`src/rtl/mc8051_mem_responder_pkg.sv`:
```
// mc8051_mem_responder_pkg: FSM state encodings, access-type codes and strobe decode helpers.
`default_nettype none

package mc8051_mem_responder_pkg;

  typedef enum logic [2:0] {
    MR_IDLE  = 3'd0,
    MR_ISSUE = 3'd1,
    MR_LAT   = 3'd2,
    MR_WAIT  = 3'd3,
    MR_HOLD  = 3'd4
  } mr_state_t;

  typedef enum logic [1:0] {
    ACC_NONE = 2'd0,
    ACC_CODE = 2'd1,
    ACC_XRD  = 2'd2,
    ACC_XWR  = 2'd3
  } acc_t;

  // Priority psen > rd > we
  function automatic acc_t decode_acc(input logic psen_n, input logic rd_n, input logic we_n);
    if (!psen_n)    return ACC_CODE;
    else if (!rd_n) return ACC_XRD;
    else if (!we_n) return ACC_XWR;
    else            return ACC_NONE;
  endfunction

  function automatic logic multi_strobe(input logic psen_n, input logic rd_n, input logic we_n);
    return (!psen_n && !rd_n) || (!psen_n && !we_n) || (!rd_n && !we_n);
  endfunction

endpackage

`default_nettype wire

```
`src/rtl/mc8051_mem_responder_if.sv`:
```
// mc8051_mem_responder_if: naive memory bus between the core's BIU (master) and the responder (slave).
`default_nettype none

interface mc8051_mem_responder_if;
  logic        mem_we_n;
  logic        mem_rd_n;
  logic        mem_psen_n;
  logic [15:0] mem_addr;
  logic [7:0]  mem_wdata;
  logic        mem_data_rdy;
  logic [7:0]  mem_rdata;

  modport master (
    output mem_we_n, mem_rd_n, mem_psen_n, mem_addr, mem_wdata,
    input  mem_data_rdy, mem_rdata
  );

  modport slave (
    input  mem_we_n, mem_rd_n, mem_psen_n, mem_addr, mem_wdata,
    output mem_data_rdy, mem_rdata
  );
endinterface

`default_nettype wire

```
`src/rtl/mc8051_mem_wait_cnt.sv`:
```
// mc8051_mem_wait_cnt: 4-bit loadable down-counter; o_done flags the last wait cycle (count == 1).
`default_nettype none

module mc8051_mem_wait_cnt (
  input  wire logic       clk,
  input  wire logic       reset_n,
  input  wire logic       i_load,
  input  wire logic [3:0] i_load_val,
  output logic            o_done
);

  logic [3:0] r_cnt;

  always_ff @(posedge clk or negedge reset_n) begin
    if (!reset_n)
      r_cnt <= 4'd0;
    else if (i_load)
      r_cnt <= i_load_val;
    else if (r_cnt != 4'd0)
      r_cnt <= r_cnt - 4'd1;
  end

  assign o_done = (r_cnt == 4'd1);

endmodule

`default_nettype wire

```
`src/rtl/mc8051_mem_responder.sv`:
```
// mc8051_mem_responder: answers BIU psen/rd/we strobes, routes them to code-ROM or XRAM ports
// with programmable wait states, and returns registered read data with a level ready.
`default_nettype none

module mc8051_mem_responder
  import mc8051_mem_responder_pkg::*;
#(
  parameter int CODE_AW   = 16,
  parameter int XRAM_AW   = 11,
  parameter int CODE_WAIT = 0,
  parameter int XRAM_WAIT = 1
) (
  input  wire logic                clk,
  input  wire logic                reset_n,
  mc8051_mem_responder_if.slave    mem,
  output logic                     code_en,
  output logic [CODE_AW-1:0]       code_addr,
  input  wire logic [7:0]          code_rdata,
  output logic                     xram_en,
  output logic                     xram_we,
  output logic [XRAM_AW-1:0]       xram_addr,
  output logic [7:0]               xram_wdata,
  input  wire logic [7:0]          xram_rdata,
  output logic                     o_proto_err
);

  localparam logic [3:0] CODE_WAIT_4 = 4'(CODE_WAIT);
  localparam logic [3:0] XRAM_WAIT_4 = 4'(XRAM_WAIT);

  mr_state_t   r_state, w_nxt_state;
  acc_t        r_type, w_acc;
  logic [15:0] r_addr;
  logic [7:0]  r_wdata, r_rdata;
  logic        r_rdy, r_code_en, r_xram_en, r_xram_we, r_proto_err;

  logic        w_any, w_latch, w_capture, w_cnt_load, w_cnt_done;
  logic        w_nxt_rdy, w_nxt_code_en, w_nxt_xram_en, w_nxt_xram_we;
  logic [3:0]  w_wait;

  assign w_acc  = decode_acc(mem.mem_psen_n, mem.mem_rd_n, mem.mem_we_n);
  assign w_any  = (w_acc != ACC_NONE);
  assign w_wait = (r_type == ACC_CODE) ? CODE_WAIT_4 : XRAM_WAIT_4;

  mc8051_mem_wait_cnt u_wait_cnt (
    .clk        (clk),
    .reset_n    (reset_n),
    .i_load     (w_cnt_load),
    .i_load_val (w_wait),
    .o_done     (w_cnt_done)
  );

  always_comb begin
    w_nxt_state   = r_state;
    w_nxt_rdy     = r_rdy;
    w_nxt_code_en = 1'b0;
    w_nxt_xram_en = 1'b0;
    w_nxt_xram_we = 1'b0;
    w_latch       = 1'b0;
    w_capture     = 1'b0;
    w_cnt_load    = 1'b0;
    case (r_state)
      MR_IDLE: begin
        if (w_any) begin
          w_latch     = 1'b1;
          w_nxt_state = MR_ISSUE;
        end
      end
      MR_ISSUE: begin
        w_nxt_state = w_any ? MR_LAT : MR_IDLE;
      end
      MR_LAT: begin
        if (!w_any) begin
          w_nxt_state = MR_IDLE;
        end else if (w_wait != 4'd0) begin
          w_cnt_load  = 1'b1;
          w_nxt_state = MR_WAIT;
        end else begin
          w_capture   = 1'b1;
          w_nxt_rdy   = 1'b1;
          w_nxt_state = MR_HOLD;
        end
      end
      MR_WAIT: begin
        if (!w_any) begin
          w_nxt_state = MR_IDLE;
        end else if (w_cnt_done) begin
          w_capture   = 1'b1;
          w_nxt_rdy   = 1'b1;
          w_nxt_state = MR_HOLD;
        end
      end
      MR_HOLD: begin
        if (!w_any) begin
          w_nxt_rdy   = 1'b0;
          w_nxt_state = MR_IDLE;
        end else if ((mem.mem_addr != r_addr) || (w_acc != r_type)) begin
          // BIU moved to its next phase without releasing the strobes
          w_latch     = 1'b1;
          w_nxt_rdy   = 1'b0;
          w_nxt_state = MR_ISSUE;
        end
      end
      default: begin
        w_nxt_rdy   = 1'b0;
        w_nxt_state = MR_IDLE;
      end
    endcase
    if (w_latch) begin
      w_nxt_code_en = (w_acc == ACC_CODE);
      w_nxt_xram_en = (w_acc == ACC_XRD) || (w_acc == ACC_XWR);
      w_nxt_xram_we = (w_acc == ACC_XWR);
    end
  end

  always_ff @(posedge clk or negedge reset_n) begin
    if (!reset_n) begin
      r_state     <= MR_IDLE;
      r_type      <= ACC_NONE;
      r_addr      <= 16'h0000;
      r_wdata     <= 8'hFF;
      r_rdata     <= 8'hFF;
      r_rdy       <= 1'b0;
      r_code_en   <= 1'b0;
      r_xram_en   <= 1'b0;
      r_xram_we   <= 1'b0;
      r_proto_err <= 1'b0;
    end else begin
      r_state   <= w_nxt_state;
      r_rdy     <= w_nxt_rdy;
      r_code_en <= w_nxt_code_en;
      r_xram_en <= w_nxt_xram_en;
      r_xram_we <= w_nxt_xram_we;
      if (w_latch) begin
        r_addr  <= mem.mem_addr;
        r_type  <= w_acc;
        r_wdata <= mem.mem_wdata;
      end
      if (w_capture && (r_type != ACC_XWR))
        r_rdata <= (r_type == ACC_CODE) ? code_rdata : xram_rdata;
      if (multi_strobe(mem.mem_psen_n, mem.mem_rd_n, mem.mem_we_n))
        r_proto_err <= 1'b1;
    end
  end

  assign mem.mem_data_rdy = r_rdy;
  assign mem.mem_rdata    = r_rdata;
  assign code_en          = r_code_en;
  assign code_addr        = r_addr[CODE_AW-1:0];
  assign xram_en          = r_xram_en;
  assign xram_we          = r_xram_we;
  assign xram_addr        = r_addr[XRAM_AW-1:0];
  assign xram_wdata       = r_wdata;
  assign o_proto_err      = r_proto_err;

endmodule

`default_nettype wire
```
`src/flat_wrapper.sv`:
```
// flat-port wrapper written by rule: the top's interface ports become plain ports
module mc8051_mem_responder_flat import mc8051_mem_responder_pkg::*;
#(
  parameter int CODE_AW   = 16,
  parameter int XRAM_AW   = 11,
  parameter int CODE_WAIT = 0,
  parameter int XRAM_WAIT = 1
)
  (clk, reset_n, code_en, code_addr, code_rdata, xram_en, xram_we, xram_addr, xram_wdata, xram_rdata, o_proto_err, mem_mem_we_n, mem_mem_rd_n, mem_mem_psen_n, mem_mem_addr, mem_mem_wdata, mem_mem_data_rdy, mem_mem_rdata);
  mc8051_mem_responder_if mem_i ();
  input  wire logic clk;
  input  wire logic reset_n;
  output logic code_en;
  output logic [CODE_AW-1:0] code_addr;
  input  wire logic [7:0] code_rdata;
  output logic xram_en;
  output logic xram_we;
  output logic [XRAM_AW-1:0] xram_addr;
  output logic [7:0] xram_wdata;
  input  wire logic [7:0] xram_rdata;
  output logic o_proto_err;
  input wire logic [$bits(mem_i.mem_we_n)-1:0] mem_mem_we_n;
  input wire logic [$bits(mem_i.mem_rd_n)-1:0] mem_mem_rd_n;
  input wire logic [$bits(mem_i.mem_psen_n)-1:0] mem_mem_psen_n;
  input wire logic [$bits(mem_i.mem_addr)-1:0] mem_mem_addr;
  input wire logic [$bits(mem_i.mem_wdata)-1:0] mem_mem_wdata;
  output wire logic [$bits(mem_i.mem_data_rdy)-1:0] mem_mem_data_rdy;
  output wire logic [$bits(mem_i.mem_rdata)-1:0] mem_mem_rdata;
  assign mem_i.mem_we_n = mem_mem_we_n;
  assign mem_i.mem_rd_n = mem_mem_rd_n;
  assign mem_i.mem_psen_n = mem_mem_psen_n;
  assign mem_i.mem_addr = mem_mem_addr;
  assign mem_i.mem_wdata = mem_mem_wdata;
  assign mem_mem_data_rdy = mem_i.mem_data_rdy;
  assign mem_mem_rdata = mem_i.mem_rdata;
  mc8051_mem_responder #(.CODE_AW(CODE_AW), .XRAM_AW(XRAM_AW), .CODE_WAIT(CODE_WAIT), .XRAM_WAIT(XRAM_WAIT)) u_core (.clk(clk), .reset_n(reset_n), .mem(mem_i), .code_en(code_en), .code_addr(code_addr), .code_rdata(code_rdata), .xram_en(xram_en), .xram_we(xram_we), .xram_addr(xram_addr), .xram_wdata(xram_wdata), .xram_rdata(xram_rdata), .o_proto_err(o_proto_err));
endmodule
```
`config.mk`:
```
export PLATFORM = asap7
export DESIGN_NAME = mc8051_mem_responder_flat
export DESIGN_NICKNAME = d
export VERILOG_FILES = /design/src/rtl/mc8051_mem_responder_pkg.sv /design/src/rtl/mc8051_mem_responder_if.sv /design/src/rtl/mc8051_mem_wait_cnt.sv /design/src/rtl/mc8051_mem_responder.sv /design/src/flat_wrapper.sv
export SDC_FILE = /design/constraint.sdc
export NUM_CORES = 1
export LEC_CHECK = 0
export BUFFER_PORTS_ARGS = -buffer_cell BUFx2_ASAP7_75t_R
export CAP_MARGIN = 40
export CORE_ASPECT_RATIO = 1.25
export CORE_MARGIN = 1
export CORE_UTILIZATION = 35
export CORNER = BC
export DETAILED_ROUTE_END_ITERATION = 12
export GPL_ROUTABILITY_DRIVEN = 0
export MAX_ROUTING_LAYER = M5
export SYNTH_ARGS = -nofsm -noshare
export SYNTH_HDL_FRONTEND = slang
export SYNTH_SLANG_ARGS = --single-unit
```
`constraint.sdc`:
```
# times in ps, capacitances in fF
create_clock -name clk -period 230 [get_ports clk]
set_input_delay 11.5 -clock clk [delete_from_list [all_inputs] [get_ports clk]]
set_output_delay 11.5 -clock clk [all_outputs]
set_load 5 [all_outputs]
```
# Word-level counts from Yosys, hierarchy flattened
# Cells that the tools add are included.
# Widths: inputs -> output; s select.
dict set report classes {
  n_reduce_logical 19
  add_sub_neg 1
  muxes 38
  n_eq_ne 19
  bitwise 1
}
# cell n
set op_table {}
lappend op_table {{$mux 3} 7}
lappend op_table {{$mux 1} 20}
lappend op_table {{$ne 16x16->1} 1}
lappend op_table {{$pmux 3 s5} 1}
lappend op_table {{$mux 2} 4}
lappend op_table {{$mux 4} 2}
lappend op_table {{$mux 8} 1}
lappend op_table {{$reduce_bool 4->1} 2}
lappend op_table {{$eq 3x2->1 const B} 2}
lappend op_table {{$ne 2x1->1 const B} 3}
lappend op_table {{$ne 2x2->1 const B} 3}
lappend op_table {{$ne 3x3->1 const B} 2}
lappend op_table {{$reduce_and 6->1} 1}
lappend op_table {{$eq 2x1->1 const B} 2}
lappend op_table {{$eq 2x2->1 const B} 2}
lappend op_table {{$eq 4x1->1 const B} 1}
lappend op_table {{$logic_and 1x1->1} 4}
lappend op_table {{$logic_or 1x1->1} 4}
lappend op_table {{$pmux 1 s2} 2}
lappend op_table {{$pmux 1 s4} 1}
lappend op_table {{$reduce_bool 2->1} 2}
lappend op_table {{$sub 4x1->4 const B} 1}
lappend op_table {{$eq 3x1->1 const B} 1}
lappend op_table {{$eq 3x3->1 const B} 1}
lappend op_table {{6 further kinds} 8}
dict set report word_totals {
  output_inout_bits 48
  word_cells 89
  inputBits 45
  ff_bits 46
}

# Longest topological paths before layout
# Gate-level depths: netlist of the first run.
dict set report logic_depth {
  depth_word 9
  mapped_depth 8
  ltp_nobuf 6
}

# By module
# A second synthesis of the first run with hierarchy kept.
dict set report unflattened {
  hier_cells 283
  area_unflattened_um2 38.243
}
# mod instances area_each_um2 seq_area_each_um2 cells_each
set by_module_without_submodules {}
lappend by_module_without_submodules {mc8051_mem_responder 1 35.094 15.921 261}
lappend by_module_without_submodules {mc8051_mem_wait_cnt 1 3.149 1.516 22}

# Least setup slack after synthesis of the first run
# No wires, ideal clock.
dict set report synth_path {
  path_type {register to register}
  start {register u_core.r_addr[5] (netlist: u_core.code_addr[5])}
  end {register u_core.r_rdy (netlist: u_core.mem.mem_data_rdy)}
  arrival_ps 207.0
  required_time_ps 214.7
  period_less_slack_ps 222.2
  path_buffers 2
  slack_ps 7.8
  setup_time_ps 15.3
  path_stages_with_launch 9
  path_cell_list {DFFASRHQNx1 > INVx2 > AO221x1 > OR4x1 > OR5x1 > BUFx6f > BUFx12f > OA21x2 > OAI21x1}
}
dict set report synth_via {
  elab_chain_len 4
}
# element line_no
set synth_rtl {}
lappend synth_rtl {{start: declaration} mc8051_mem_responder.sv:32} ;# logic [15:0] r_addr;
lappend synth_rtl {{start signal: assignment} mc8051_mem_responder.sv:134} ;# r_addr <= mem.mem_addr;
lappend synth_rtl {{$ne 16x16->1} mc8051_mem_responder.sv:96} ;# end else if ((mem.mem_addr != r_addr) || (w_acc != r_type)) begin
lappend synth_rtl {{$logic_or 1x1->1} mc8051_mem_responder.sv:96}
lappend synth_rtl {{$ne 3x3->1 (no source line)} --}
lappend synth_rtl {{$reduce_and 6->1 (no source line)} --}
lappend synth_rtl {{end signal: assignment} mc8051_mem_responder.sv:129} ;# r_rdy <= w_nxt_rdy;
lappend synth_rtl {{end: declaration} mc8051_mem_responder.sv:34} ;# logic r_rdy, r_code_en, r_xram_en, r_xram_we, r_proto_err;
# No other way between the ends.
# A chain may end at the register's enable or synchronous reset.

# Final worst setup path of the first run
dict set report layout_path {
  start {register u_core.r_addr[11] (netlist: u_core.code_addr[11])}
  end {register u_core.r_addr[1] (netlist: u_core.code_addr[1])}
}
dict set report layout_via {
  elab_chain_len 5
}
# element line_no
set layout_rtl {}
lappend layout_rtl {{$ne 16x16->1} mc8051_mem_responder.sv:96}
lappend layout_rtl {{$logic_or 1x1->1} mc8051_mem_responder.sv:96}
lappend layout_rtl {{$mux 1} mc8051_mem_responder.sv:96}
lappend layout_rtl {{$mux 1} mc8051_mem_responder.sv:93} ;# if (!w_any) begin
lappend layout_rtl {{$pmux 1 s2} mc8051_mem_responder.sv:61} ;# case (r_state)
# No other way between the ends.

==> results.sh, run 1 <==
export IMPL_clkTransAtPathRegs_ps=20
export IMPL_num_io_pins=93
export IMPL_holdWs_ps=-0.908
export IMPL_clk_path_buf_depth=2
export IMPL_maxSlewViolCount=0
export IMPL_power_mw=1.98
export IMPL_p_sw_mw=0.847
export IMPL_reg2reg_slack_ps=1
export IMPL_use_m2_pct=14.4
export IMPL_port_buffers=92
export IMPL_crit_path_start_kind="register"
export IMPL_synth_ff_type="DFFASRHQNx1"
export IMPL_core_area_sq_um=104
export IMPL_die_area_sq_um=152
export IMPL_grt_max_degree=32
export IMPL_drive_gt1_share_pct=43.3
export IMPL_drtAntennaViolNets=0
export IMPL_violations="hold timing"
export IMPL_cts_tree="done"
export IMPL_seq_area_frac_synth_pct=46.8
export IMPL_multi_input_area_sq_um=15.4
export IMPL_design_area_sq_um=52.2
export IMPL_r2r_cells=6
export IMPL_initial_core_util_pct=35.8
export IMPL_fin_ws_ps=1.38
export IMPL_maxCapViolations=0
export IMPL_netSwitchingFraction_pct=42.7
export IMPL_timing_critical_path_fanout_max=21
export IMPL_num_rows=42
export IMPL_final_period_utilization_pct=99.4
export IMPL_status="complete, but fails checks"
export IMPL_syn_avg_cell_area_sq_um=0.135
export IMPL_register_area_sq_um=17.4
export IMPL_yosysMostFrequentCell="INVx1"
export IMPL_overflow=0
export IMPL_critPathKind="register to register"
export IMPL_htreeDepth=2
export IMPL_dpl_hpwl_microns=606
export IMPL_max_vdd_ir_drop_v=0.00862
export IMPL_synth_area_sq_um=37.2
export IMPL_ys_seq_elements=46
export IMPL_endpoint_kind="register"
export IMPL_antenna_cells=0
export IMPL_required_ps=262
export IMPL_wirelength_microns=836
export IMPL_hold_path_class="primary input to async pin"
export IMPL_nets=504
export IMPL_synth_common_cells="49 x INVx1, 46 x DFFASRHQNx1, 40 x AND3x1"
export IMPL_grt_pass1_vias=2992
export IMPL_cts_buffers=5
export IMPL_placed_area_sq_um=47.5
export IMPL_setup_viol_count_final=0
export IMPL_period_needed_ps=229
export IMPL_dieHeight_microns=13.5
export IMPL_grtUsagem3_pct=13.7
export IMPL_cts_root_buf="BUFx4"
export IMPL_leakage_nw=25.9
export IMPL_vias_per_cell=5.58
export IMPL_die_x_microns=11.2
export IMPL_synth_top_area_share_pct=46.8
export IMPL_postCtsSetupRepairBufs=0
export IMPL_ys_top_cells_by_area="DFFASRHQNx1 47%, AND3x1 9.4%, AO21x1 9.2%"
export IMPL_fmax_ghz=4.37
export IMPL_dp_slack_ps=6.11
export IMPL_grt_pass1_wl_microns=1340
export IMPL_p_per_area_nw_per_um2=38000
export IMPL_p_int_mw=1.14
export IMPL_finalHoldViolations=2
export IMPL_dr_first_iter_drc_count=10
export IMPL_clk_latency_ps=44
export IMPL_rsz0062_at_grt="yes"
export IMPL_fillCellCount=558
export IMPL_async_flop_share_pct=100
export IMPL_ys_warn_count=1
export IMPL_cts_sinks=46
export IMPL_grt_busiest_layer="M2"
export IMPL_clockPowerShare_pct=10.2
export IMPL_finClkSkew_ps=3.25
export IMPL_track_usage_pct=8.79
export IMPL_syn_to_final_growth_pct=40.3
export IMPL_drc=0
export IMPL_finalCoreUtilization_pct=50.2
export IMPL_power_frac_seq_pct=29.0
export IMPL_synth_top_area_cell="DFFASRHQNx1"
export IMPL_synthDistinctLibCells=31
export IMPL_grtUsagem4_pct=2.77
export IMPL_drtPass1Iterations=3
export IMPL_netlist_instances=276
export IMPL_worstMarginPinSlew_ps=129
export IMPL_max_slew_margin_rel_pct=59.6
export IMPL_wire_per_inst_microns=1.54
export IMPL_arrival_ps=261
export IMPL_vias=3034
export IMPL_p_comb_share_pct=60.8
-- metal layers --
metal / vias up / wire (microns)
M1: 1197 / -
M2: 1637 / 320
M3: 165 / 403
M4: 35 / 81
M5: 0 / 31
M6: 0 / 0
M7: - / 0
-- critical path: stages, from the launching register on --
cell and delay (ps):
DFFASRHQNx1 50, AO222x2 34, OR5x1 26, OR5x1 46, NAND2x2 14, BUFx6f 19
AO21x2 20
-- metrics by stage --
step	hold WS (ps)	cells	TNS, ps
floorplan	-14.3	321	0
global placement	28.3	485	0
detailed placement	28.0	485	0
CTS	0.300	539	0
global route	0.198	544	-1.23
finish	-0.908	544	0
-- path summary, 6_finish.rpt --
| check | start | to |
|---|---|---|
| setup / recovery | u_core.code_addr[11] | u_core.code_addr[1] |
| hold / removal | reset_n | u_core.code_en |
| setup reg to reg | u_core.code_addr[11] | u_core.code_addr[1] |
| hold reg to reg | u_core.mem.mem_data_rdy | u_core.mem.mem_data_rdy |
| max in group asynchronous | reset_n | u_core.r_state[0] |
| min in group clk | mem_mem_addr[3] | u_core.code_addr[3] |
-- power by group through the flow --
stage                     Sequential, mW  Combinational (mW)  Clock, mW
after floorplan                    0.571               0.955          0
after global placement             0.581                1.19          0
after detailed placement           0.584                1.19          0
after CTS                          0.575                1.21      0.206
after global routing               0.583                1.25      0.215
final                              0.574                1.21      0.203
-- layout by cell type, fill, tap and decap left out, types with 3 or more instances in the layout --
master,instances
INVx1,49
BUFx3,12
AO21x1,39
AO21x2,5
OR3x1,5
TIEHIx1,46
BUFx4,5
NOR2x1,5
OA21x2,14
AND3x1,40
XNOR2x1,4
BUFx2,143
NAND2x1,13
AOI21x1,3
XNOR2x2,9
DFFASRHQNx1,46
-- cell type report --
class,instances,share of cell area (%)
Tie cell,46,3.85
Clock buffer,8,1.90
Multi-Input combinational cell,154,29.6
Sequential cell,46,33.4
Inverter,50,4.22
Tap cell,84,4.69
Timing Repair Buffer,156,22.4
-- what timing repair did --
action,CTS,global route
hold endpoints to repair,52,4
hold buffers,46,4
setup endpoints to repair,0,2
gates resized for setup,0,1
-- cell families after synthesis --
logic type,synth area share (%)
AND/OR/NAND/NOR,18.5
buffers and inverters,11.6
AO/OA/AOI/OAI,17.2
flip-flops,46.8
XOR/XNOR,5.76
other,0.117
-- state kept, by name, summed over array words and instances, names as in the netlist --
signal / flops
u_core.code_addr: 16
u_core.code_en: 1
u_core.mem.mem_data_rdy: 1
u_core.mem.mem_rdata: 8
u_core.o_proto_err: 1
u_core.r_state: 3
u_core.r_type: 2
u_core.u_wait_cnt.r_cnt: 4
u_core.xram_en: 1
u_core.xram_wdata: 8
u_core.xram_we: 1
Power figures use the tool's default switching activity.
==> run 2: changes to the inputs <==
--- a/config.mk
+++ b/config.mk
@@ -5,8 +5,9 @@
 export SDC_FILE = /design/constraint.sdc
 export NUM_CORES = 1
 export LEC_CHECK = 0
+export ABC_AREA = 1
 export BUFFER_PORTS_ARGS = -buffer_cell BUFx2_ASAP7_75t_R
-export CAP_MARGIN = 40
+export CAP_MARGIN = 15
 export CORE_ASPECT_RATIO = 1.25
 export CORE_MARGIN = 1
 export CORE_UTILIZATION = 35
==> run 2 against run 1 <==
Compared with the run above:
- clock skew shrank 0.69 ps
- first-iteration DRC count rose to 7.3 times the previous value
- clock power is 24% lower
- hold slack gained 2.4 ps
- register-to-register slack gained 12 ps
- synthesized cell count grew 26%
- via count up 5.7%
- die area up 18%
- cell area increased by 15%
- wire length grew 2.4%
- highest routed layer unchanged
- the run now ends clean
==> results.sh, run 2 <==
export IMPL_status="finished, final reports clean"
export IMPL_ys_seq_elements=46
export IMPL_synthDistinctLibCells=28
export IMPL_endpoint_kind="register"
export IMPL_synth_top_area_share_pct=38.4
export IMPL_dpl_hpwl_microns=689
export IMPL_max_vdd_ir_drop_v=0.00757
export IMPL_die_area_sq_um=179
export IMPL_port_buffers=92
export IMPL_nets=581
export IMPL_grt_max_degree=37
export IMPL_period_needed_ps=217
export IMPL_clk_path_buf_depth=2
export IMPL_vias_per_cell=5.11
export IMPL_crit_family="simple AND/OR/NAND/NOR gates"
export IMPL_arrival_ps=255
export IMPL_ys_top_cells_by_area="DFFASRHQNx1 38%, NAND2x1 8.3%, OAI21x1 7.7%"
export IMPL_clk_latency_ps=43
export IMPL_crit_path_start_kind="register"
export IMPL_final_cell_mix="149 x BUFx2, 79 x INVx1, 46 x DFFASRHQNx1, 46 x TIEHIx1, 43 x NAND2x1"
export IMPL_initial_core_util_pct=36.0
export IMPL_drc=0
export IMPL_track_usage_pct=8.01
export IMPL_rsz0062_at_grt="no"
export IMPL_cts_tree="done"
export IMPL_cts_sinks=46
export IMPL_cts_root_buf="BUFx4"
export IMPL_htreeDepth=2
export IMPL_dr_first_iter_drc_count=73
export IMPL_vias=3208
export IMPL_drive_gt1_share_pct=39.7
export IMPL_synth_common_cells="79 x INVx1, 46 x DFFASRHQNx1, 43 x NAND2x1"
export IMPL_wirelength_microns=856
export IMPL_grt_pass1_vias=3367
export IMPL_crit_buf_inv=1
export IMPL_dp_cells=566
export IMPL_die_x_microns=12.2
export IMPL_finClkSkew_ps=2.56
export IMPL_yosysMostFrequentCell="INVx1"
export IMPL_drtPass1Iterations=4
export IMPL_seq_area_frac_synth_pct=38.4
export IMPL_final_period_utilization_pct=94.3
export IMPL_fin_ws_ps=13.1
export IMPL_p_per_area_nw_per_um2=37200
export IMPL_cts_buffers=5
export IMPL_dieHeight_microns=14.7
export IMPL_overflow=0
export IMPL_num_rows=46
export IMPL_synth_area_sq_um=45.4
export IMPL_largest_reg_flops=16
export IMPL_synth_ff_type="DFFASRHQNx1"
export IMPL_setup_viol_count_final=0
export IMPL_cts_resized=0
export IMPL_slowest_delay_ps=52
export IMPL_critPathKind="register to register"
export IMPL_max_slew_margin_rel_pct=55.8
export IMPL_holdWs_ps=1.48
export IMPL_maxCapViolations=0
export IMPL_dp_slack_ps=15.9
export IMPL_ys_warn_count=1
export IMPL_core_area_sq_um=126
export IMPL_clkTransAtPathRegs_ps=19
export IMPL_maxSlewViolCount=0
export IMPL_wire_per_inst_microns=1.36
export IMPL_synth_top_area_cell="DFFASRHQNx1"
export IMPL_grt_pass1_wl_microns=1450
export IMPL_required_ps=268
export IMPL_layout_commonest_cell="BUFx2"
export IMPL_cpMostUsedCell="NAND2x1"
export IMPL_async_flop_share_pct=100
export IMPL_drtAntennaViolNets=0
export IMPL_antenna_cells=0
export IMPL_syn_to_final_growth_pct=32.6
export IMPL_worstMarginPinSlew_ps=141
export IMPL_leakage_nw=30.1
export IMPL_finalHoldViolations=0
export IMPL_timing_critical_path_fanout_max=13
export IMPL_path_cells="XOR2x2 > NAND2x1 > NOR2x1 > NAND2x1 > NOR2x2 > NAND2x2 > NAND2x2 > BUFx6f > NAND2x1 > OAI21x1"
export IMPL_setup_tns_ps=0
export IMPL_fmax_ghz=4.61
export IMPL_netlist_instances=348
export IMPL_num_io_pins=93
export IMPL_syn_avg_cell_area_sq_um=0.130
export IMPL_layout_cells_non_filler=628
export IMPL_cp_slowest_cell="DFFASRHQNx1"
export IMPL_hold_path_class="primary input to register"
==> run 2: cell count changes after synthesis, sizes merged, moves of 3 or more <==
| cell | delta |
|---|---|
| NAND2 | +37 |
| INV | +32 |
| OAI21 | +29 |
| AO21 | -22 |
| NOR2 | +21 |
| AND3 | -20 |
| XOR2 | +17 |
| OA21 | -13 |
| BUF | -5 |
| OR3 | -5 |
| NOR3 | +4 |
| NAND3 | +3 |
==> run 2: worst register-to-register path, delay by kind of cell, from the launching register on <==
kind | cells | stage delay, ps
simple gates | 7 | 99
buf+inv | 1 | 27
xor+xnor | 1 | 26
compound gates | 1 | 9
flops | 1 | 52
==> run 2: what timing repair did <==
action / in CTS / in global routing
endpoints found under the hold margin: 47 / 0
setup buffers: 0 / 0
hold buffers: 55 / 0
==> run 2: path summary, 6_finish.rpt <==
path                                         start                         end  slack [ps]  cells after the start
setup / recovery              u_core.code_addr[12]         u_core.code_addr[6]          13                     10
hold / removal                    mem_mem_wdata[5]        u_core.xram_wdata[5]           1                      5
setup reg to reg              u_core.code_addr[12]         u_core.code_addr[6]          13                     10
hold reg to reg            u_core.mem.mem_data_rdy     u_core.mem.mem_data_rdy          46                      3
max in group asynchronous                  reset_n          u_core.o_proto_err         161                      3
min in group asynchronous                  reset_n  u_core.u_wait_cnt.r_cnt[2]           3                      2
==> run 2: cell families (layout without fill, tap and decap cells) <==
kind of cell / after synthesis / in the layout / synth area share, %
AO/OA/AOI/OAI: 59 / 59 / 13.9
other: 1 / 46 / 0.0964
AND/OR/NAND/NOR: 111 / 111 / 24.4
flip-flops: 46 / 46 / 38.4
XOR/XNOR: 29 / 29 / 10.3
buffers and inverters: 102 / 245 / 12.9
==> run 2: report_power, final <==
| part | internal, mW | switching, mW | total (mW) |
|---|---|---|---|
| clock network | 0.0636 | 0.0916 | 0.155 |
| registers | 0.486 | 0.0963 | 0.582 |
| logic | 0.618 | 0.882 | 1.50 |
==> run 2: cell type report <==
type / count / area [sq um]
flip-flops and latches: 46 / 17.4
well taps: 92 / 2.68
repair buffers: 156 / 11.7
clock buffers: 7 / 0.656
inverters: 82 / 3.66
multi-input cells: 199 / 22.0
tie cells: 46 / 2.01
fillers: 697 / 65.9
==> run 2: metal layers <==
layer  GRT usage (%)  routed length, microns  vias to the layer above  part of all wire [%]
M1                 -                       -                     1360                     -
M2              12.6                     335                     1666                    39
M3              13.1                     419                      148                    49
M4              2.40                      72                       34                   8.4
M5              1.82                      28                        0                   3.3
M6                 -                       0                        0                     0
M7                 -                       0                        -                     0
==> run 2: per-stage QoR <==
stage                     utilization [%]  power [mW]  instance area [sq um]
after detailed placement             44.0        2.08                   55.5
after floorplan                         -        1.87                   47.3
after global placement               44.0        2.07                   55.5
after CTS                            47.7        2.26                   60.1
after global routing                 47.7        2.33                   60.1
final                                47.7        2.24                   60.1
==> run 3: changes to the inputs <==
--- a/config.mk
+++ b/config.mk
@@ -7,7 +7,6 @@
 export LEC_CHECK = 0
 export ABC_AREA = 1
 export BUFFER_PORTS_ARGS = -buffer_cell BUFx2_ASAP7_75t_R
-export CAP_MARGIN = 15
 export CORE_ASPECT_RATIO = 1.25
 export CORE_MARGIN = 1
 export CORE_UTILIZATION = 35
@@ -15,6 +14,7 @@
 export DETAILED_ROUTE_END_ITERATION = 12
 export GPL_ROUTABILITY_DRIVEN = 0
 export MAX_ROUTING_LAYER = M5
+export SETUP_SLACK_MARGIN = 15.0
 export SYNTH_ARGS = -nofsm -noshare
 export SYNTH_HDL_FRONTEND = slang
 export SYNTH_SLANG_ARGS = --single-unit
==> run 3 against run 2 <==
Compared with the run above:
- setup slack improved by 12 ps
- utilization increased by 0.21 points
- cell area increased by 0.44%
- sequential cell count unchanged
- die area unchanged
- largest power group unchanged
- sequential power about the same
- fmax increased by 5.6%
- first-iteration DRC count decreased by 11%
==> results.sh, run 3 (synthesis gave the netlist of run 2 again) <==
export IMPL_drive_gt1_share_pct=40.1
export IMPL_required_ps=268
export IMPL_drtPass1Iterations=4
export IMPL_timing_critical_path_fanout_max=13
export IMPL_num_rows=46
export IMPL_clk_path_buf_depth=2
export IMPL_antenna_cells=0
export IMPL_fmax_ghz=4.87
export IMPL_clk_latency_ps=43
export IMPL_cp_startpoint="u_core.r_type[1]"
export IMPL_max_vdd_ir_drop_v=0.00798
export IMPL_drtAntennaViolNets=0
export IMPL_final_cell_mix="149 x BUFx2, 79 x INVx1, 46 x DFFASRHQNx1, 46 x TIEHIx1, 43 x NAND2x1"
export IMPL_cts_buffers=5
export IMPL_syn_to_final_growth_pct=33.2
export IMPL_holdWs_ps=1.48
export IMPL_track_usage_pct=8.04
export IMPL_rsz0062_at_grt="no"
export IMPL_r2r_cells=10
export IMPL_dieHeight_microns=14.7
export IMPL_leakage_nw=30.4
export IMPL_power_mw=2.25
export IMPL_port_buffers=92
export IMPL_min_from="mem_mem_wdata[5]"
export IMPL_hold_path_class="primary input to register"
export IMPL_maxSlewViolCount=0
export IMPL_wl_m3_microns=421
export IMPL_num_io_pins=93
export IMPL_vias=3229
export IMPL_finalHoldViolations=0
export IMPL_crit_path_end="u_core.code_addr[6]"
export IMPL_wire_per_inst_microns=1.36
export IMPL_final_period_utilization_pct=89.3
export IMPL_layout_commonest_cell="BUFx2"
export IMPL_largest_reg_flops=16
export IMPL_grt_pass1_wl_microns=1460
export IMPL_period_needed_ps=205
export IMPL_wl_m2_microns=337
export IMPL_reg2reg_slack_ps=25
export IMPL_die_x_microns=12.2
export IMPL_wirelength_microns=859
export IMPL_r2r_start="u_core.r_type[1]"
export IMPL_initial_core_util_pct=36.0
export IMPL_r2r_end="u_core.code_addr[6]"
export IMPL_grt_max_degree=37
export IMPL_grt_pass1_vias=3383
export IMPL_htreeDepth=2
export IMPL_m4WireLength_microns=71
export IMPL_overflow=0
export IMPL_worstMarginPinSlew_ps=139
export IMPL_dpl_hpwl_microns=689
export IMPL_dr_first_iter_drc_count=65
export IMPL_finalCoreUtilization_pct=47.9
export IMPL_maxCapViolations=0
export IMPL_cts_sinks=46
export IMPL_p_per_area_nw_per_um2=37300
export IMPL_crit_path_start_kind="register"
export IMPL_status="finished, final reports clean"
export IMPL_top_layer_used="M5"
export IMPL_max_slew_margin_rel_pct=56.6
export IMPL_cts_root_buf="BUFx4"
export IMPL_core_area_sq_um=126
export IMPL_endpoint_kind="register"
export IMPL_cts_tree="done"
export IMPL_drc=0
export IMPL_fillCellCount=697
export IMPL_setup_viol_count_final=0
export IMPL_clkTransAtPathRegs_ps=19
export IMPL_finClkSkew_ps=2.56
export IMPL_die_area_sq_um=179
export IMPL_critPathKind="register to register"
export IMPL_vias_per_cell=5.12
export IMPL_arrival_ps=244
export IMPL_nets=584
export IMPL_setup_tns_ps=0
[run 3: cell count changes in the layout (fill, tap and decap cells not counted), sizes merged]
cell | before | now
BUF | 163 | 166
[run 3: metrics by stage]
step | instances | cell area, sq um | worst slack [ps]
6_report | 631 | 60.4 | 24.6
5_1_grt | 631 | 60.4 | 15.3
4_1_cts | 630 | 60.3 | 24.3
3_5_place_dp | 566 | 55.5 | 15.9
3_3_place_gp | 566 | 55.5 | 18.0
2_1_floorplan | 393 | 47.3 | 25.8
[run 3: how the worst min path moves through the flow]
| stage | endpoint | slack (ps) | cells past startpoint |
|---|---|---|---|
| 4_1_cts | u_core.xram_wdata[2] | 0.1 | 5 |
| 3_5_place_dp | u_core.xram_wdata[2] | 25 | 3 |
| 3_3_place_gp | u_core.xram_wdata[3] | 24 | 3 |
| 6_report | u_core.xram_wdata[5] | 1 | 5 |
| 2_1_floorplan | u_core.mem.mem_rdata[0] | -14 | 0 |
| 5_1_grt | u_core.xram_wdata[1] | 0.5 | 5 |
[run 3: final cells by class]
type / instances / area, sq um / share of cell area (%)
Inverter: 82 / 3.66 / 6.06
Sequential cell: 46 / 17.4 / 28.9
Timing Repair Buffer: 159 / 11.9 / 19.8
Multi-Input combinational cell: 199 / 22.0 / 36.4
Tie cell: 46 / 2.01 / 3.33
Clock buffer: 7 / 0.656 / 1.09
Tap cell: 92 / 2.68 / 4.44
[run 3: what timing repair did]
item	CTS	global route
endpoints found under the setup margin	12	2
setup buffers	2	1
gates resized for setup	0	0
endpoints found under the hold margin	47	0
pin swaps	1	0
hold buffers	55	0
[run 3: critical path, cell delays in order, from the launching register on]
cell and delay, ps:
DFFASRHQNx1 44, BUFx3 22, AOI21x1 16, NOR2x1 13
NAND2x1 13, NOR2x2 14, NAND2x2 13, NAND2x2 13
BUFx6f 22, NAND2x1 14, OAI21x1 9
[run 3: report_power, final]
| part | internal [mW] | total, mW | switching [mW] |
|---|---|---|---|
| sequential | 0.486 | 0.582 | 0.0959 |
| clock | 0.0636 | 0.155 | 0.0916 |
| combinational | 0.628 | 1.51 | 0.886 |
[run 3: layer usage]
metal / track usage, % / up-vias
M1: - / 1366
M2: 12.6 / 1679
M3: 13.2 / 150
M4: 2.40 / 34
M5: 1.82 / 0
M6: - / 0
M7: - / -
